`src/rtl/fsmc_pin_frontend_pkg.sv`:
```
// Shared types and constants for the FSMC pad front end.
//   state_t      - front-end FSM states
//   BE_*         - byte-enable encodings as presented on req_be
//   ADR_W/DAT_W  - pad address/data widths
package fsmc_pin_frontend_pkg;

   localparam int ADR_W = 16;
   localparam int DAT_W = 16;

   typedef enum logic [2:0] {
      ST_IDLE,
      ST_WR_REQ,
      ST_RD_REQ,
      ST_RD_DRIVE,
      ST_WAIT_REL
   } state_t;

   localparam logic [1:0] BE_NONE = 2'b00;
   localparam logic [1:0] BE_LO   = 2'b01;
   localparam logic [1:0] BE_HI   = 2'b10;
   localparam logic [1:0] BE_BOTH = 2'b11;

   // Pad lanes are active low; req_be is active high.
   function automatic logic [1:0] be_from_pads(input logic ub_n, input logic lb_n);
      return ~{ub_n, lb_n};
   endfunction

endpackage

```
`src/rtl/fsmc_pin_frontend_if.sv`:
```
// Request/response port between the pad front end and fsmc_module.
//   req_stb/req_we/req_adr/req_dat/req_be : request, driven by the front end
//   req_ack/rsp_dat                       : completion and read data, driven downstream
// master = front end, slave = downstream consumer.
interface fsmc_pin_frontend_if;
   import fsmc_pin_frontend_pkg::*;

   logic             req_stb;
   logic             req_we;
   logic [ADR_W-1:0] req_adr;
   logic [DAT_W-1:0] req_dat;
   logic [1:0]       req_be;
   logic             req_ack;
   logic [DAT_W-1:0] rsp_dat;

   modport master (
      output req_stb, req_we, req_adr, req_dat, req_be,
      input  req_ack, rsp_dat
   );

   modport slave (
      input  req_stb, req_we, req_adr, req_dat, req_be,
      output req_ack, rsp_dat
   );
endinterface

```
`src/rtl/fsmc_pin_frontend_sync.sv`:
```
// N-stage flop synchroniser for asynchronous pad strobes.
//   clk, rst : system clock, synchronous active-high reset
//   d        : asynchronous input vector
//   q        : synchronised output, STAGES clocks behind d
// Flops reset to 1 so active-low strobes read as deasserted out of reset.
module fsmc_pin_frontend_sync #(
   parameter int WIDTH  = 5,
   parameter int STAGES = 2
) (
   input  logic             clk,
   input  logic             rst,
   input  logic [WIDTH-1:0] d,
   output logic [WIDTH-1:0] q
);

   logic [WIDTH-1:0] ff [STAGES];

   always_ff @(posedge clk) begin
      if (rst) begin
         for (int i = 0; i < STAGES; i++) ff[i] <= '1;
      end else begin
         ff[0] <= d;
         for (int i = 1; i < STAGES; i++) ff[i] <= ff[i-1];
      end
   end

   assign q = ff[STAGES-1];

endmodule

```
`src/rtl/fsmc_pin_frontend.sv`:
```
// Front end between raw async-SRAM style FSMC pads and the fsmc_module request port.
// Strobes are synchronised and must hold steady before adr/dat/byte lanes are captured;
// one request is issued per host access and read data is driven back while oe_n is low.
//   clk, rst          : system clock, synchronous active-high reset
//   fsmc_adr/dat_in   : async pad address and write data (sampled only after settle)
//   fsmc_dat_out/oe   : pad read data and tristate enable (1 = drive)
//   fsmc_*_n          : async active-low strobes ce/we/oe and byte lanes ub/lb
//   req               : request port (master side)
//   timeout           : one-cycle pulse when a request is abandoned without ack
//   busy              : high whenever the FSM is not idle
//
// state       | meaning
// ST_IDLE     | waiting for settled strobes of a new host access
// ST_WR_REQ   | write request outstanding
// ST_RD_REQ   | read request outstanding
// ST_RD_DRIVE | driving read data onto the pad until host releases
// ST_WAIT_REL | access finished or refused; waiting for host release
module fsmc_pin_frontend
   import fsmc_pin_frontend_pkg::*;
#(
   parameter int              SYNC_STAGES   = 2,
   parameter int              SETTLE_CYCLES = 2,
   parameter int              TIMEOUT       = 255,
   parameter logic [DAT_W-1:0] TIMEOUT_DATA = 16'hDEAD
) (
   input  logic             clk,
   input  logic             rst,
   input  logic [ADR_W-1:0] fsmc_adr,
   input  logic [DAT_W-1:0] fsmc_dat_in,
   output logic [DAT_W-1:0] fsmc_dat_out,
   output logic             fsmc_dat_oe,
   input  logic             fsmc_ce_n,
   input  logic             fsmc_we_n,
   input  logic             fsmc_oe_n,
   input  logic             fsmc_ub_n,
   input  logic             fsmc_lb_n,
   fsmc_pin_frontend_if.master req,
   output logic             timeout,
   output logic             busy
);

   localparam int SW = (SETTLE_CYCLES > 1) ? $clog2(SETTLE_CYCLES) : 1;
   localparam int TW = (TIMEOUT > 1) ? $clog2(TIMEOUT) : 1;

   state_t           state, state_nxt;
   logic [4:0]       strb_s, strb_prev;
   logic [SW-1:0]    settle_cnt;
   logic [TW-1:0]    to_cnt;
   logic             ce_s, we_s, oe_s, settled, host_rd_active, in_req;
   logic [1:0]       be_s;
   logic             cap_req, cap_dat, rd_load, to_fire;
   logic [DAT_W-1:0] rd_data;
   logic [ADR_W-1:0] adr_q;
   logic [DAT_W-1:0] dat_q;
   logic [1:0]       be_q;

   fsmc_pin_frontend_sync #(.WIDTH(5), .STAGES(SYNC_STAGES)) u_sync (
      .clk (clk),
      .rst (rst),
      .d   ({fsmc_ce_n, fsmc_we_n, fsmc_oe_n, fsmc_ub_n, fsmc_lb_n}),
      .q   (strb_s)
   );

   assign ce_s           = strb_s[4];
   assign we_s           = strb_s[3];
   assign oe_s           = strb_s[2];
   assign be_s           = be_from_pads(strb_s[1], strb_s[0]);
   // Any strobe or lane change reloads the settle timer, so a full quiet window is required.
   assign settled        = (strb_s == strb_prev) && (settle_cnt == '0);
   assign host_rd_active = !ce_s && !oe_s;
   assign in_req         = (state == ST_WR_REQ) || (state == ST_RD_REQ);

   always_ff @(posedge clk) begin
      if (rst) state <= ST_IDLE;
      else     state <= state_nxt;
   end

   always_comb begin
      state_nxt = state;
      cap_req   = 1'b0;
      cap_dat   = 1'b0;
      rd_load   = 1'b0;
      rd_data   = req.rsp_dat;
      to_fire   = 1'b0;
      case (state)
         ST_IDLE: begin
            if (settled && !ce_s) begin
               if (!we_s && !oe_s) begin
                  state_nxt = ST_WAIT_REL;
               end else if (!we_s) begin
                  if (be_s == BE_NONE) begin
                     state_nxt = ST_WAIT_REL;
                  end else begin
                     cap_req   = 1'b1;
                     cap_dat   = 1'b1;
                     state_nxt = ST_WR_REQ;
                  end
               end else if (!oe_s) begin
                  cap_req   = 1'b1;
                  state_nxt = ST_RD_REQ;
               end
            end
         end
         ST_WR_REQ: begin
            if (req.req_ack) begin
               state_nxt = ST_WAIT_REL;
            end else if (to_cnt == '0) begin
               to_fire   = 1'b1;
               state_nxt = ST_WAIT_REL;
            end
         end
         ST_RD_REQ: begin
            // Ack on the expiry cycle counts as a normal completion.
            if (req.req_ack || (to_cnt == '0)) begin
               to_fire   = !req.req_ack;
               rd_load   = 1'b1;
               rd_data   = req.req_ack ? req.rsp_dat : TIMEOUT_DATA;
               // Host already gone: never touch the pad for this access.
               state_nxt = host_rd_active ? ST_RD_DRIVE : ST_IDLE;
            end
         end
         ST_RD_DRIVE: begin
            if (!host_rd_active) state_nxt = ST_IDLE;
         end
         ST_WAIT_REL: begin
            if (ce_s || (we_s && oe_s)) state_nxt = ST_IDLE;
         end
         default: state_nxt = ST_IDLE;
      endcase
   end

   always_ff @(posedge clk) begin
      if (rst) begin
         strb_prev    <= '1;
         settle_cnt   <= '0;
         to_cnt       <= '0;
         adr_q        <= '0;
         dat_q        <= '0;
         be_q         <= BE_NONE;
         fsmc_dat_out <= '0;
         timeout      <= 1'b0;
      end else begin
         strb_prev <= strb_s;
         if (strb_s != strb_prev)    settle_cnt <= SW'(SETTLE_CYCLES - 1);
         else if (settle_cnt != '0)  settle_cnt <= settle_cnt - SW'(1);
         if (cap_req) begin
            adr_q  <= fsmc_adr;
            be_q   <= be_s;
            to_cnt <= TW'(TIMEOUT - 1);
         end else if (in_req && (to_cnt != '0)) begin
            to_cnt <= to_cnt - TW'(1);
         end
         if (cap_dat) dat_q <= fsmc_dat_in;
         if (rd_load) fsmc_dat_out <= rd_data;
         timeout <= to_fire;
      end
   end

   assign req.req_stb = in_req;
   assign req.req_we  = (state == ST_WR_REQ);
   assign req.req_adr = adr_q;
   assign req.req_dat = dat_q;
   assign req.req_be  = be_q;
   assign fsmc_dat_oe = (state == ST_RD_DRIVE);
   assign busy        = (state != ST_IDLE);

endmodule

```
`src/flat_wrapper.sv`:
```
// flat-port wrapper written by rule: the top's interface ports become plain ports
module fsmc_pin_frontend_flat import fsmc_pin_frontend_pkg::*;
#(
   parameter int              SYNC_STAGES   = 2,
   parameter int              SETTLE_CYCLES = 2,
   parameter int              TIMEOUT       = 255,
   parameter logic [DAT_W-1:0] TIMEOUT_DATA = 16'hDEAD
)
  (clk, rst, fsmc_adr, fsmc_dat_in, fsmc_dat_out, fsmc_dat_oe, fsmc_ce_n, fsmc_we_n, fsmc_oe_n, fsmc_ub_n, fsmc_lb_n, timeout, busy, req_req_stb, req_req_we, req_req_adr, req_req_dat, req_req_be, req_req_ack, req_rsp_dat);
  fsmc_pin_frontend_if req_i ();
  input  logic clk;
  input  logic rst;
  input  logic [ADR_W-1:0] fsmc_adr;
  input  logic [DAT_W-1:0] fsmc_dat_in;
  output logic [DAT_W-1:0] fsmc_dat_out;
  output logic fsmc_dat_oe;
  input  logic fsmc_ce_n;
  input  logic fsmc_we_n;
  input  logic fsmc_oe_n;
  input  logic fsmc_ub_n;
  input  logic fsmc_lb_n;
  output logic timeout;
  output logic busy;
  output wire logic [$bits(req_i.req_stb)-1:0] req_req_stb;
  output wire logic [$bits(req_i.req_we)-1:0] req_req_we;
  output wire logic [$bits(req_i.req_adr)-1:0] req_req_adr;
  output wire logic [$bits(req_i.req_dat)-1:0] req_req_dat;
  output wire logic [$bits(req_i.req_be)-1:0] req_req_be;
  input wire logic [$bits(req_i.req_ack)-1:0] req_req_ack;
  input wire logic [$bits(req_i.rsp_dat)-1:0] req_rsp_dat;
  assign req_req_stb = req_i.req_stb;
  assign req_req_we = req_i.req_we;
  assign req_req_adr = req_i.req_adr;
  assign req_req_dat = req_i.req_dat;
  assign req_req_be = req_i.req_be;
  assign req_i.req_ack = req_req_ack;
  assign req_i.rsp_dat = req_rsp_dat;
  fsmc_pin_frontend #(.SYNC_STAGES(SYNC_STAGES), .SETTLE_CYCLES(SETTLE_CYCLES), .TIMEOUT(TIMEOUT), .TIMEOUT_DATA(TIMEOUT_DATA)) u_core (.clk(clk), .rst(rst), .fsmc_adr(fsmc_adr), .fsmc_dat_in(fsmc_dat_in), .fsmc_dat_out(fsmc_dat_out), .fsmc_dat_oe(fsmc_dat_oe), .fsmc_ce_n(fsmc_ce_n), .fsmc_we_n(fsmc_we_n), .fsmc_oe_n(fsmc_oe_n), .fsmc_ub_n(fsmc_ub_n), .fsmc_lb_n(fsmc_lb_n), .req(req_i), .timeout(timeout), .busy(busy));
endmodule
```
`config.mk`:
```
export PLATFORM = asap7
export DESIGN_NAME = fsmc_pin_frontend_flat
export DESIGN_NICKNAME = d
export VERILOG_FILES = /design/src/rtl/fsmc_pin_frontend_pkg.sv /design/src/rtl/fsmc_pin_frontend_if.sv /design/src/rtl/fsmc_pin_frontend_sync.sv /design/src/rtl/fsmc_pin_frontend.sv /design/src/flat_wrapper.sv
export SDC_FILE = /design/constraint.sdc
export NUM_CORES = 1
export LEC_CHECK = 0
export CORE_ASPECT_RATIO = 1.25
export CORE_MARGIN = 1.2
export CORE_UTILIZATION = 25
export CORNER = BC
export DETAILED_ROUTE_END_ITERATION = 10
export DONT_BUFFER_PORTS = 1
export PLACE_DENSITY = 0.37
export SETUP_SLACK_MARGIN = 2.0
export SLEW_MARGIN = 20
export SYNTH_ARGS = -nofsm -noshare
export SYNTH_HDL_FRONTEND = slang
export SYNTH_HIERARCHICAL = 1
export SYNTH_MINIMUM_KEEP_SIZE = 0
export SYNTH_SLANG_ARGS = --single-unit
```
`constraint.sdc`:
```
# times in ps, capacitances in fF
create_clock -name clk -period 320 [get_ports clk]
set_clock_uncertainty 20 [all_clocks]
set_input_delay 16 -clock clk [delete_from_list [all_inputs] [get_ports clk]]
set_output_delay 16 -clock clk [all_outputs]
set_load 0.5 [all_outputs]
```
`asap7_excerpts/config.mk`:
```
# Excerpt of asap7/config.mk
# The design's config.mk overrides what is set with ?=.
export DONT_USE_CELLS          = *x1p*_ASAP7* *xp*_ASAP7*
export DONT_USE_CELLS          += SDF* ICG*
export IO_PLACER_H             ?= M4
export IO_PLACER_V             ?= M5
export MIN_ROUTING_LAYER       ?= M2
export MIN_CLK_ROUTING_LAYER   ?= M4
export MAX_ROUTING_LAYER       ?= M7
```
`asap7_excerpts/tech.lef`:
```
# Excerpt of asap7/lef/asap7_tech_1x_201209.lef
LAYER M2
  TYPE ROUTING ;
  DIRECTION HORIZONTAL ;
  WIDTH 0.018 ;
  PITCH 0.045 0.036 ;
END M2
LAYER M3
  TYPE ROUTING ;
  DIRECTION VERTICAL ;
  PITCH 0.036 ;
  WIDTH 0.018 ;
END M3
LAYER M4
  TYPE ROUTING ;
  DIRECTION HORIZONTAL ;
  PITCH 0.048 ;
  WIDTH 0.024 ;
END M4
LAYER M5
  TYPE ROUTING ;
  DIRECTION VERTICAL ;
  PITCH 0.048 ;
  WIDTH 0.024 ;
END M5
LAYER M6
  TYPE ROUTING ;
  DIRECTION HORIZONTAL ;
  PITCH 0.064 ;
  WIDTH 0.032 ;
END M6
LAYER M7
  TYPE ROUTING ;
  DIRECTION VERTICAL ;
  PITCH 0.064 ;
  WIDTH 0.032 ;
  TYPE ROUTING ;
  DIRECTION VERTICAL ;
END M7
# Excerpt of asap7/lef/asap7sc7p5t_28_R_1x_220121a.lef
SITE asap7sc7p5t
  CLASS CORE ;
  SIZE 0.054 BY 0.270 ;
END asap7sc7p5t
```
`asap7_excerpts/setRC.tcl`:
```
# Excerpt of asap7/setRC.tcl
# Resistance in kohm and capacitance in fF, per um of wire. Final timing uses extracted values instead.
set_layer_rc -layer M2 -resistance 4.62311E-02 -capacitance 1.84542E-01
set_layer_rc -layer M3 -resistance 3.63251E-02 -capacitance 1.53955E-01
set_layer_rc -layer M4 -resistance 2.03083E-02 -capacitance 1.89434E-01
set_layer_rc -layer M5 -resistance 1.93005E-02 -capacitance 1.71593E-01
set_layer_rc -layer M6 -resistance 1.18619E-02 -capacitance 1.76146E-01
set_layer_rc -layer M7 -resistance 1.25311E-02 -capacitance 1.47030E-01
set_wire_rc -signal -resistance 3.23151E-02 -capacitance 1.73323E-01
set_wire_rc -clock -resistance 5.13971E-02 -capacitance 1.44549E-01
```
`asap7_excerpts/cells.lib`:
```
/* Excerpt of the cell library that the flow read, with its values unchanged. It holds, for a
   selection of cell families, the type with the most instances after synthesis of the first run.
   Some cells of the worst setup path after synthesis of the first run are included. Some of that
   path's arcs have their delay table, with only the index points near the path's slews and loads.
   Where several tables fit an arc's edges, the slowest sets its delay; tables that set no delay on
   this path are left out. Further tables are examples, with their first few index points only. All
   files have the units and conditions of the first. Other cells, attributes and tables are omitted.
   */
/* asap7/lib/NLDM/asap7sc7p5t_INVBUF_RVT_FF_nldm_220122.lib.gz */
library (asap7sc7p5t_INVBUF_RVT_FF_nldm_211120) {
  delay_model : table_lookup;
  capacitive_load_unit (1,ff);
  leakage_power_unit : "1pW";
  time_unit : "1ps";
  voltage_unit : "1V";
  nom_temperature : 0;
  nom_voltage : 0.77;
  operating_conditions (PVT_0P77V_0C) {
    process : 1;
    temperature : 0;
    voltage : 0.77;
  }
  lu_table_template (delay_template_7x7_x1) {
    variable_1 : input_net_transition;
    variable_2 : total_output_net_capacitance;
  }
  cell (BUFx2_ASAP7_75t_R) {
    area : 0.0729;
    leakage_power () {
      value : 86.9786;
    }
    pin (Y) {
      direction : output;
      function : "A";
    }
    pin (A) {
      direction : input;
      capacitance : 0.577042;
    }
  }
  cell (INVx1_ASAP7_75t_R) {
    area : 0.04374;
    leakage_power () {
      value : 32.6162;
    }
    pin (Y) {
      direction : output;
      function : "!A";
      timing () {
        related_pin : "A";
        timing_sense : negative_unate;
        timing_type : combinational;
        cell_fall (delay_template_7x7_x1) {
          index_1 ("10, 20");
          index_2 ("0.72, 1.44");
          values ( \
            "5.91043, 7.93671", \
            "7.4414, 10.1602" \
          );
        }
      }
    }
    pin (A) {
      direction : input;
      capacitance : 0.683716;
    }
  }
}
/* asap7/lib/NLDM/asap7sc7p5t_OA_RVT_FF_nldm_211120.lib.gz */
library (asap7sc7p5t_OA_RVT_FF_nldm_211120) {
  lu_table_template (delay_template_7x7_x1) {
    variable_1 : input_net_transition;
    variable_2 : total_output_net_capacitance;
  }
  cell (OA211x2_ASAP7_75t_R) {
    area : 0.11664;
    leakage_power () {
      value : 109.87;
    }
    pin (Y) {
      direction : output;
      function : "(A1 * B * C) + (A2 * B * C)";
      timing () {
        related_pin : "B";
        timing_sense : positive_unate;
        timing_type : combinational;
        when : "(A1 * !A2 * C)";
        cell_rise (delay_template_7x7_x1) {
          index_1 ("5, 10, 20");
          index_2 ("1.44, 2.88, 5.76");
          values ( \
            "19.9853, 22.859, 27.6357", \
            "21.0047, 23.8775, 28.6563", \
            "23.1398, 26.0131, 30.7879" \
          );
        }
      }
    }
    pin (A1) {
      direction : input;
      capacitance : 0.541166;
    }
    pin (A2) {
      direction : input;
      capacitance : 0.570419;
    }
    pin (B) {
      direction : input;
      capacitance : 0.437017;
    }
    pin (C) {
      direction : input;
      capacitance : 0.447261;
    }
  }
}
/* asap7/lib/NLDM/asap7sc7p5t_SIMPLE_RVT_FF_nldm_211120.lib.gz */
library (asap7sc7p5t_SIMPLE_RVT_FF_nldm_250407) {
  lu_table_template (delay_template_7x7) {
    variable_1 : input_net_transition;
    variable_2 : total_output_net_capacitance;
  }
  cell (NAND2x1_ASAP7_75t_R) {
    area : 0.08748;
    cell_leakage_power : 73.0228;
    leakage_power () {
      value : 73.0228;
    }
    pin (Y) {
      direction : output;
      function : "(!A) + (!B)";
      timing () {
        related_pin : "B";
        timing_sense : negative_unate;
        timing_type : combinational;
        cell_rise (delay_template_7x7) {
          index_1 ("10, 20");
          index_2 ("0.72, 1.44, 2.88");
          values ( \
            "7.80387, 9.91639, 13.8902", \
            "10.0462, 12.84, 17.2648" \
          );
        }
      }
    }
    pin (A) {
      direction : input;
      capacitance : 1.07898;
    }
    pin (B) {
      direction : input;
      capacitance : 1.08055;
    }
  }
  cell (XOR2x2_ASAP7_75t_R) {
    area : 0.16038;
    pin (Y) {
      direction : output;
      function : "(A * !B) + (!A * B)";
      timing () {
        related_pin : "B";
        timing_sense : non_unate;
        timing_type : combinational;
        cell_rise (delay_template_7x7) {
          index_1 ("5, 10");
          index_2 ("1.44, 2.88");
          values ( \
            "23.7563, 26.3745", \
            "25.3921, 28.0178" \
          );
        }
      }
    }
    pin (A) {
      direction : input;
      capacitance : 0.995826;
    }
    pin (B) {
      direction : input;
      capacitance : 1.08174;
    }
  }
}
/* asap7/lib/NLDM/asap7sc7p5t_SEQ_RVT_FF_nldm_220123.lib */
library (asap7sc7p5t_SEQ_RVT_FF_nldm_220123) {
  lu_table_template (delay_template_7x7) {
    variable_1 : input_net_transition;
    variable_2 : total_output_net_capacitance;
  }
  power_lut_template (passive_power_template_7x1) {
    variable_1 : input_transition_time;
  }
  cell (DFFHQNx1_ASAP7_75t_R) {
    area : 0.2916;
    leakage_power () {
      value : 150.698;
    }
    pin (QN) {
      direction : output;
      function : "IQN";
      timing () {
        related_pin : "CLK";
        timing_sense : non_unate;
        timing_type : rising_edge;
        cell_rise (delay_template_7x7) {
          index_1 ("5, 10, 20");
          index_2 ("0.72, 1.44, 2.88");
          values ( \
            "33.7549, 37.0862, 42.5329", \
            "35.3278, 38.6193, 44.0722", \
            "37.8917, 41.225, 46.6707" \
          );
        }
      }
    }
    pin (CLK) {
      direction : input;
      capacitance : 0.52201;
      internal_power () {
        when : "(!D * !QN)";
        fall_power (passive_power_template_7x1) {
          index_1 ("5, 10, 20");
          values ( \
            "0.729938, 0.724046, 0.718802" \
          );
        }
      }
    }
    pin (D) {
      direction : input;
      capacitance : 0.62135;
    }
    ff (IQN,IQNN) {
      clocked_on : "CLK";
      next_state : "!D";
    }
  }
}
```
# Word level (Yosys, flattened, before mapping)
# Memory sizes are Yosys's and may differ from the RTL's.
# Index checks and enable logic that the tools add are counted.
word_totals:
  regBits: 68
  mem_bits_rw: 10
  in_bits: 56
  out_inout_bits: 55
  wordCells: 90
  mem_count: 1
mem_list:
  columns: ["name", "words", "width", "read_ports", "rd_ports_with_merged_regs", "wr", "line", "text"]
  rows:
  - ["u_core.u_sync.ff", 2, 5, 2, 0, 2, "fsmc_pin_frontend_sync.sv:16", "logic [WIDTH-1:0] ff [STAGES];"]
classes:
  add_sub_neg: 2
  n_eq_ne: 12
  n_mux: 40
  n_bitwise: 4
  reduce_logical: 21
ops:
  columns: ["operator", "n"]
  rows:
  - ["$mux W16", 3]
  - ["$mux W3", 10]
  - ["$mux W1", 20]
  - ["$mux W8", 2]
  - ["$pmux W3 S5", 1]
  - ["$mux W5", 2]
  - ["$logic_not A8 Y1", 1]
  - ["$reduce_bool A8 Y1", 1]
  - ["$sub A8 B1 Y8 const B", 1]
  - ["$eq A3 B2 Y1 const B", 2]
  - ["$logic_and A1 B1 Y1", 6]
  - ["$reduce_and A6 Y1", 1]
  - ["$eq A5 B5 Y1", 1]
  - ["$ne A5 B5 Y1", 1]
  - ["$logic_not A1 Y1", 4]
  - ["$ne A2 B1 Y1 const B", 2]
  - ["$ne A2 B2 Y1 const B", 2]
  - ["$ne A4 B4 Y1 const B", 1]
  - ["$eq A3 B1 Y1 const B", 1]
  - ["$eq A3 B3 Y1 const B", 1]
  - ["$logic_not A3 Y1", 1]
  - ["$logic_or A1 B1 Y1", 3]
  - ["$ne A3 B1 Y1 const B", 1]
  - ["$reduce_bool A3 Y1", 1]
  - ["other kinds (9)", 10]

# Logic depth before layout (Yosys ltp)
# Gate-level depths: netlist of the first run.
# An unclocked memory read counts as a cell.
logic_depth:
  ltp_word: 9
  ltp_mapped: 9
  ltp_nobuf: 6

# By module
# Netlist of the first run, hierarchy kept.
modules_own_cells:
  columns: ["module", "instances", "cells_per_inst", "area_each_um2", "seq_area_each_um2"]
  rows:
  - ["fsmc_pin_frontend", 1, 340, 44.250, 19.829]
  - ["fsmc_pin_frontend_sync", 1, 31, 4.461, 2.916]

# Worst setup path after synthesis of the first run
# Ideal clock, no wire load.
synth_timing:
  path_type: "register -> register"
  from: "mem u_core.u_sync.ff[1][3], in the netlist u_core/u_sync/ff[0][8]"
  to: "reg u_core.adr_q[10], in the netlist u_core/req.req_adr[10]"
  setup_ps: 15.2
  arrival_time_ps: 187.4
  t_required_ps: 284.8
  path_slack_ps: 97.4
  path_stages_with_launch: 10
  n_path_buf: 3
  synth_period_minus_slack_ps: 222.6
  path_cell_list: "DFFHQNx1 > INVx1 > BUFx2 > BUFx6f > XOR2x2 > AND5x2 > NAND3x2 > BUFx6f > NAND2x1 > OA211x2"
synth_rtl:
  columns: ["element", "line", "text"]
  rows:
  - ["start, declared", "fsmc_pin_frontend_sync.sv:16", null]
  - ["end signal, assigned", "fsmc_pin_frontend.sv:147", "adr_q <= fsmc_adr;"]
  - ["end, declared", "fsmc_pin_frontend.sv:53", "logic [ADR_W-1:0] adr_q;"]

# Use of the excerpt's cells after synthesis of the first run
synth_cell_usage:
  columns: ["lib_cell", "n", "total_area_um2"]
  rows:
  - ["INVx1", 91, 3.980]
  - ["DFFHQNx1", 78, 22.745]
  - ["NAND2x1", 48, 4.199]
  - ["OA211x2", 36, 4.199]
  - ["BUFx2", 16, 1.166]
  - ["XOR2x2", 8, 1.283]
  - ["types not in the excerpt (22)", 94, 11.139]
  - ["total", 371, 48.712]

# Cell delays on the worst setup path before layout of the first run
# Ideal clock, no wire load.
synth_path_start:
  path_type: "register -> register"
  launch_clock_arrival_ps: 0.0
synth_arcs:
  columns: ["lib_cell", "arc", "edges", "input_slew_ps", "output_load_fF", "arc_delay_ps", "out_arrival_ps"]
  rows:
  - ["DFFHQNx1", "CLK->QN", "rise->rise", 0.0, 0.68, 32.0, 32.0]
  - ["INVx1", "A->Y", "rise->fall", 12.4, 0.58, 5.8, 37.8]
  - ["BUFx2", "A->Y", "fall->fall", 6.4, 1.33, 13.7, 51.5]
  - ["BUFx6f", "A->Y", "fall->fall", 6.7, 6.16, 14.1, 65.6]
  - ["XOR2x2", "B->Y", "fall->rise", 8.6, 1.08, 24.3, 89.9]
  - ["AND5x2", "A->Y", "rise->rise", 8.0, 7.38, 32.3, 122.2]
  - ["NAND3x2", "B->Y", "rise->fall", 29.4, 7.02, 16.8, 139.0]
  - ["BUFx6f", "A->Y", "fall->fall", 23.8, 10.81, 21.3, 160.3]
  - ["NAND2x1", "B->Y", "fall->rise", 13.0, 0.44, 7.6, 167.9]
  - ["OA211x2", "B->Y", "rise->rise", 11.0, 0.62, 19.6, 187.4]
synth_path_end:
  arrival_time_ps: 187.4
  t_required_ps: 284.8
  path_slack_ps: 97.4

==> results.tsv, run 1 <==
metric	value	unit
final_nets	637	
crit_chain	INVx1 > XOR2x1 > AND5x2 > NAND3x2 > BUFx6f > NAND2x1 > OA211x2 > BUFx2 > BUFx2	
r2r_cells	9	
rsz0062_at_grt	false	
dpl.hpwl	691	um
seq_power_share	0.549	
yosysWarnings	34	
synthTopCellsByArea	DFFHQNx1 (47%), NAND2x1 (8.6%), OA211x2 (8.6%), INVx1 (8.2%), AO221x1 (3.6%)	
ys_ff_latch	78	
max-slew-margin-rel	0.629	
crit_path_start_kind	flip-flop	
worst_setup_path_end_kind	flip-flop	
firstDrtPassIters	3	
p_leak	0.0426	uW
p_int	521	uW
cp.required	347	ps
max_cap_viol_count	0	
violations	hold timing	
critPathMaxStageDelay	44	ps
crit_type	reg -> reg	
vias_per_cell	5.35	
cts_made_buffers	9	
yosysMostFrequentCell	INVx1	
cpMostUsedCell	BUFx2	
ant_nets	0	
clkSinkCount	78	
cp.arrival	308	ps
initial_utilization	0.255	
clk_pin_slew	18	ps
synth-simple-area-share	0.182	
ys_types	28	
tightest_slew	119	ps
antenna_cells	0	
synth_top_area_share	0.467	
slew_violations	0	
netlist_area	48.7	um^2
synth-async-reset-ratio	0	
finalCriticalPeriod	281	ps
cp_num_cells	9	
coreArea	191	um^2
clk_latency	47	ps
setup_viol	0	
gr-total-overflow	0	
p_switching	162	uW
placementRows	57	
clkPwrFrac	0.342	
powerDensity	10100	mW/mm^2
track_usage	0.0455	
die_w	14.9	um
crit_buf_inv	4	
finalHoldWorstSlack	-19.7	ps
crit_fanout	25	
fmaxAchievable	3560	MHz
grt_pass1_wl	1.55	mm
p_total	683	uW
synth_commonest_cells	INVx1 (91), DFFHQNx1 (78), NAND2x1 (48)	
io_buffers	0	
grt_max_degree	34	
cp_slowest_cell	NAND3x2	
layout-drive-gt1-share	0.529	
ys_seq_area_frac	0.467	
path_delay_family	simple AND/OR/NAND/NOR gates	
syn2layout_area_growth	39.0	%
synth_compound_area_frac	0.178	
die_y	18.0	um
synth-xor-area-share	0.0398	
gp_congestion	0.511	
synth_fa_ha_area_frac	0	
p_comb_frac	0.109	
wl	1.08	mm
ios	111	
grt_pass1_vias	3247	
cts_root_buf	BUFx4	
tns	0	ps
hold_class	in -> reg	
min_period_over_period	0.878	
yosysTopAreaCell	DFFHQNx1	
clockBufferDepth	2	
h-tree-depth	3	
vias	3742	
whs_path_depth	3	
ys.flop_type	DFFHQNx1	
cts_tree	built	
run_status	finished, violations left	
irDropWorstVdd	2590	uV
hold_viol_final	12	
die_area	268	um^2
drcViolationCount	0	
synth.avg_cell_area	0.131	um^2
post_cts.repair.setup_buffers	0	
wl_per_cell	1.54	um
nFillCells	896	
initialDrtViolationCount	82	
switching_share	0.237	
synth_cells	371	
syn_nets	427	
synth_comb_area_leader	simple AND/OR/NAND/NOR gates	
cell families after synthesis:
logic type / count (synthesis)
XOR/XNOR: 12
flip-flops: 78
buffers and inverters: 118
AND/OR/NAND/NOR: 92
AO/OA/AOI/OAI: 71
cell usage in the layout (no fill, tap or decap), types with 3 or more instances in the layout:
master / count
AO32x1: 6
AND3x1: 7
NAND2x1: 48
AO221x1: 12
OR2x2: 10
NOR2x1: 3
INVx1: 91
DFFHQNx1: 78
AOI21x1: 6
BUFx3: 4
OA211x2: 36
OAI21x1: 5
AND2x2: 8
XOR2x2: 8
AND4x1: 8
BUFx2: 223
INVx3: 3
AO21x1: 4
XNOR2x2: 3
BUFx4: 9
power groups by stage:
stage / Clock [uW] / Sequential [uW] / Combinational (uW)
CTS: 242 / 375 / 52.0
global route: 253 / 375 / 77.8
global placement: 0 / 389 / 30.6
finish: 234 / 375 / 74.2
floorplan: 0 / 389 / 33.2
detailed placement: 0 / 389 / 30.5
area by class of cell:
cell class,instances,area (um^2),share of cell area
Clock buffer,13,1.37,0.0202
Clock inverter,3,0.219,0.00323
Inverter,92,4.07,0.0601
Multi-Input combinational cell,175,19.4,0.287
Sequential cell,78,22.7,0.336
Tap cell,114,3.32,0.0491
Timing Repair Buffer,225,16.5,0.244
metrics by stage:
stage | util | area (um^2) | setup WS (ps) | hold WS [ps] | cells
after global placement | 0.262 | 50.1 | 67.2 | -2.08 | 464
final | 0.354 | 67.7 | 39.0 | -19.7 | 700
after floorplan | - | 48.7 | 97.4 | -4.50 | 371
after CTS | 0.309 | 59.0 | 59.2 | -46.5 | 581
after detailed placement | 0.262 | 50.1 | 65.4 | -2.32 | 464
after global routing | 0.354 | 67.7 | 32.3 | -24.4 | 700
worst min-delay path, cell delays in order:
cell,delay (ps)
BUFx2,11
OA211x2,21
BUFx2,13
worst paths after layout:
path	startpoint	endpoint	slack [ps]
max	u_core/u_sync/ff[0][7]	u_core/req.req_adr[11]	39
min	fsmc_dat_in[12]	u_core/req.req_dat[12]	-20
max reg2reg	u_core/u_sync/ff[0][7]	u_core/req.req_adr[11]	39
min reg2reg	u_core/u_sync/ff[0][1]	u_core/u_sync/ff[0][6]	11
sequential cells by signal (all words and copies together), names as in the netlist:
| signal | cells |
|---|---|
| u_core/u_sync/ff | 10 |
| u_core/state | 3 |
| u_core/req.req_be | 2 |
| u_core/to_cnt | 8 |
| u_core/settle_cnt | 1 |
| u_core/fsmc_dat_out | 16 |
| u_core/req.req_dat | 16 |
| u_core/strb_prev | 5 |
| u_core/req.req_adr | 16 |
| u_core/timeout | 1 |
per-layer routing:
layer / vias to the layer above / track usage / routed length (um)
M5: 0 / 0.0197 / 41
M2: 1936 / 0.0978 / 446
M3: 160 / 0.0852 / 508
M6: 0 / 0 / 0
M7: - / 0 / 0
M4: 48 / 0.0210 / 85
M1: 1598 / - / -
repair_timing:
action                    4_1_cts  5_1_grt
gates resized for setup         0        0
hold endpoints to repair       76       42
hold buffers                  101      119
Note: power is estimated with default switching activity, not from simulation.
==> run 2, diff against run 1 <==
--- a/config.mk
+++ b/config.mk
@@ -5,7 +5,6 @@
 export SDC_FILE = /design/constraint.sdc
 export NUM_CORES = 1
 export LEC_CHECK = 0
-export CORE_ASPECT_RATIO = 1.25
 export CORE_MARGIN = 1.2
 export CORE_UTILIZATION = 25
 export CORNER = BC
==> run 2 against run 1 <==
The flow still finishes with violations (hold timing). Core utilization is 0.11 points higher. Non-clock buffer count fell by 2. Total power grew 3.2%. Sequential share of layout area down 0.094 points. Clock-buffer cell count shrank 3. Worst setup slack better by 8.1 ps. Critical endpoint is now u_core/req.req_adr[6].
==> results.tsv, run 2 (same netlist as run 1, synthesis figures left out) <==
metric	value	unit
track_usage	0.0467	
initial_utilization	0.255	
ios	111	
cts_tree	built	
dpl.hpwl	692	um
ant_nets	0	
fin_cells	686	
max_cap_viol_count	0	
crit_chain	INVx1 > XOR2x1 > AND5x2 > NAND3x2 > BUFx6f > NAND2x1 > OA211x2 > BUFx2 > BUFx2	
antenna_cells	0	
nFillCells	904	
powerDensity	10400	mW/mm^2
p_leak	0.0431	uW
cts_root_buf	BUFx4	
place_inst	453	
cp.required	349	ps
die_y	16.4	um
wl_m4	115	um
crit_fanout	18	
clkSinkCount	78	
placementRows	51	
violations	hold timing	
gp_congestion	0.535	
drcViolationCount	0	
tightest_slew	106	ps
crit_buf_inv	4	
irDropWorstVdd	2550	uV
coreArea	191	um^2
fmaxAchievable	3660	MHz
clk_pin_slew	21	ps
cp.arrival	302	ps
h-tree-depth	3	
cts_made_buffers	9	
vias_per_cell	5.63	
hold_viol_final	17	
post_cts.repair.setup_buffers	0	
critPathMaxStageDelay	38	ps
ctsHoldBuffers	101	
layout_common_cells	BUFx2 (217), INVx1 (91), DFFHQNx1 (78)	
run_status	finished, violations left	
path_delay_family	simple AND/OR/NAND/NOR gates	
worst_setup_path_end_kind	flip-flop	
cts-resized-gates	0	
setup_ws	47.1	ps
final_nets	635	
vias	3864	
gr-total-overflow	0	
rsz0062_at_grt	false	
wl_m3	515	um
grt_pass1_wl	1.58	mm
wl_per_cell	1.63	um
crit_type	reg -> reg	
p_total	705	uW
wl	1.12	mm
cp_slowest_cell	NAND3x2	
syn2layout_area_growth	39.4	%
io_buffers	0	
grt_max_degree	34	
min_period_over_period	0.853	
firstDrtPassIters	4	
finish.utilization	0.355	
clockBufferDepth	2	
finalHoldWorstSlack	-22.0	ps
max-slew-margin-rel	0.668	
initialDrtViolationCount	45	
crit_path_start_kind	flip-flop	
cpMostUsedCell	BUFx2	
tns	0	ps
setup_viol	0	
hold_class	in -> reg	
clk_latency	48	ps
detailedPlace.worstSlack	69.4	ps
die_w	16.4	um
grt_pass1_vias	3249	
finalCriticalPeriod	273	ps
final_common_cell	BUFx2	
slew_violations	0	
layout-drive-gt1-share	0.527	
wl_m2	443	um
die_area	268	um^2
[run 2: cell count changes in the layout (fill, tap and decap cells not counted), sizes merged]
cell     change
INV          +1
BUF          -5
CKINVDC      +2
[run 2: where the power goes]
part	total (uW)	switching [uW]	internal [uW]
Clock	258	153	105
Combinational	72.8	30.3	42.4
Sequential	374	2.70	371
[run 2: worst paths after layout]
path	start	endpoint	slack (ps)	cells past startpoint
setup / recovery	u_core/u_sync/ff[0][7]	u_core/req.req_adr[6]	47	9
hold / removal	fsmc_adr[13]	u_core/req.req_adr[13]	-22	3
setup reg to reg	u_core/u_sync/ff[0][7]	u_core/req.req_adr[6]	47	9
hold reg to reg	u_core/u_sync/ff[0][3]	u_core/u_sync/ff[0][8]	10	1
[run 2: metal layers]
metal,part of all wire,GRT usage
M3,0.46,0.0874
M2,0.40,0.100
M7,0,0
M6,0,0
M5,0.038,0.0145
M4,0.10,0.0279
[run 2: area by class of cell]
type                            instances  area [um^2]  share of cell area
Clock buffer                           10         1.15              0.0170
Clock inverter                          6         1.05              0.0155
Inverter                               92         4.07              0.0599
Multi-Input combinational cell        175         19.4               0.286
Sequential cell                        78         22.7               0.335
Tap cell                              102         2.97              0.0438
Timing Repair Buffer                  223         16.5               0.242
[run 2: metrics by stage]
step	hold WS, ps	instance area (um^2)
2_1_floorplan	-4.50	48.7
3_3_place_gp	-4.27	49.9
3_5_place_dp	-4.27	49.9
4_1_cts	-48.4	59.4
5_1_grt	-26.0	67.9
6_report	-22.0	67.9
[run 2: worst min-delay path, cell delays in order]
cell and delay [ps]:
BUFx2 10, OA211x2 20, BUFx2 13
==> run 3, diff against run 2 <==
--- a/config.mk
+++ b/config.mk
@@ -10,7 +10,7 @@
 export CORNER = BC
 export DETAILED_ROUTE_END_ITERATION = 10
 export DONT_BUFFER_PORTS = 1
-export PLACE_DENSITY = 0.37
+export PLACE_DENSITY = 0.49
 export SETUP_SLACK_MARGIN = 2.0
 export SLEW_MARGIN = 20
 export SYNTH_ARGS = -nofsm -noshare
==> run 3 against run 2 <==
The run still ends with hold timing unresolved. Total power up 9.6%. Critical path type unchanged. Sequential share of layout area down 0.10 points. Highest routed layer unchanged. Sequential cell count unchanged. Routed wire length up 1.6%.
==> results.tsv, run 3 (same netlist as run 1, synthesis figures left out) <==
metric	value	unit
h-tree-depth	3	
crit_path_start_kind	flip-flop	
hold_class	in -> reg	
max-slew-margin-rel	0.618	
powerDensity	11300	mW/mm^2
final_area	68.1	um^2
placementRows	51	
layout-drive-gt1-share	0.528	
coreArea	191	um^2
finalHoldWorstSlack	-21.2	ps
firstDrtPassIters	4	
fmaxAchievable	3650	MHz
p_leak	0.0435	uW
worst_setup_path_end_kind	flip-flop	
drcViolationCount	0	
clkSinkCount	78	
ios	111	
clk_pin_slew	19	ps
slew_violations	0	
hold_viol_final	13	
wl	1.14	mm
cp.arrival	301	ps
setup_viol	0	
syn2layout_area_growth	39.8	%
layout_common_cells	BUFx2 (218), INVx1 (91), DFFHQNx1 (78)	
placed_cell_area	49.8	um^2
finalCriticalPeriod	274	ps
clk_latency	48	ps
clockBufferDepth	2	
tns	0	ps
rsz0062_at_grt	false	
gr-total-overflow	0	
max_cap_viol_count	0	
die_y	16.4	um
grt_pass1_wl	1.59	mm
wl_m3	559	um
r2r_start	u_core/u_sync/ff[0][7]	
min_period_over_period	0.857	
vias_per_cell	5.68	
crit_start	u_core/u_sync/ff[0][7]	
run_status	finished, violations left	
vias	3899	
initial_utilization	0.255	
hp-start	fsmc_adr[15]	
whs_path_depth	3	
cts_made_buffers	9	
gp_congestion	0.510	
wl_per_cell	1.65	um
detailedPlace.worstSlack	70.3	ps
setup_ws	45.9	ps
grt_max_degree	33	
initialDrtViolationCount	85	
irDropWorstVdd	2680	uV
die_w	16.4	um
cp.required	347	ps
r2r-end	u_core/req.req_adr[10]	
p_total	773	uW
final_nets	636	
grt_pass1_vias	3363	
rrSetupSlack	46	ps
io_buffers	0	
crit_type	reg -> reg	
finish.utilization	0.356	
wl_m2	443	um
antenna_cells	0	
cts_tree	built	
die_area	268	um^2
final_common_cell	BUFx2	
dpl.hpwl	693	um
ant_nets	0	
cts-resized-gates	0	
track_usage	0.0468	
violations	hold timing	
cts_root_buf	BUFx4	
wl_m4	88	um
crit_fanout	20	
r2r_cells	9	
tightest_slew	122	ps
hold_end	u_core/req.req_adr[15]	
[run 3: metrics by stage]
step / hold slack (ps) / cells
floorplan: -4.50 / 371
global placement: -3.41 / 453
detailed placement: -2.84 / 453
CTS: -47.4 / 571
global route: -24.2 / 687
finish: -21.2 / 687
[run 3: what timing repair did]
item                      4_1_cts  5_1_grt
hold endpoints to repair       75       43
setup buffers                   0        0
hold buffers                  102      116
[run 3: per-layer routing]
layer	up-vias	GRT usage	part of all wire
M1	1596	-	-
M4	62	0.0222	0.077
M7	-	0	0
M6	0	0	0
M3	198	0.0875	0.49
M2	2043	0.101	0.39
M5	0	0.0194	0.040
[run 3: worst max-delay path by stage]
stage / to / cells past startpoint / slack [ps]
final: u_core/req.req_adr[10] / 9 / 46
after global routing: u_core/req.req_adr[10] / 9 / 39
after CTS: u_core/req.req_adr[0] / 8 / 62
after detailed placement: u_core/req.req_be[0] / 7 / 70
after global placement: u_core/req.req_adr[0] / 7 / 74
after floorplan: u_core/req.req_adr[10] / 9 / 97
[run 3: final cells by class]
cell class              instances  area [um^2]
fillers                       872          123
multi-input cells             175         19.4
repair buffers                224         16.5
clock inverters                 4        0.365
flip-flops and latches         78         22.7
clock buffers                  12         2.03
inverters                      92         4.07
well taps                     102         2.97
[run 3: power by group]
part	internal (uW)	total (uW)	leakage, uW	switching (uW)
Combinational	43.8	74.6	0.0290	30.8
Clock	180	324	0.00210	144
Sequential	372	374	0.0124	2.66
[run 3: worst max-delay path, cell delays in order (launching register included)]
cell	delay, ps
DFFHQNx1	38
INVx1	23
XOR2x1	26
AND5x2	33
NAND3x2	36
BUFx6f	28
NAND2x1	8
OA211x2	26
BUFx2	15
BUFx2	13
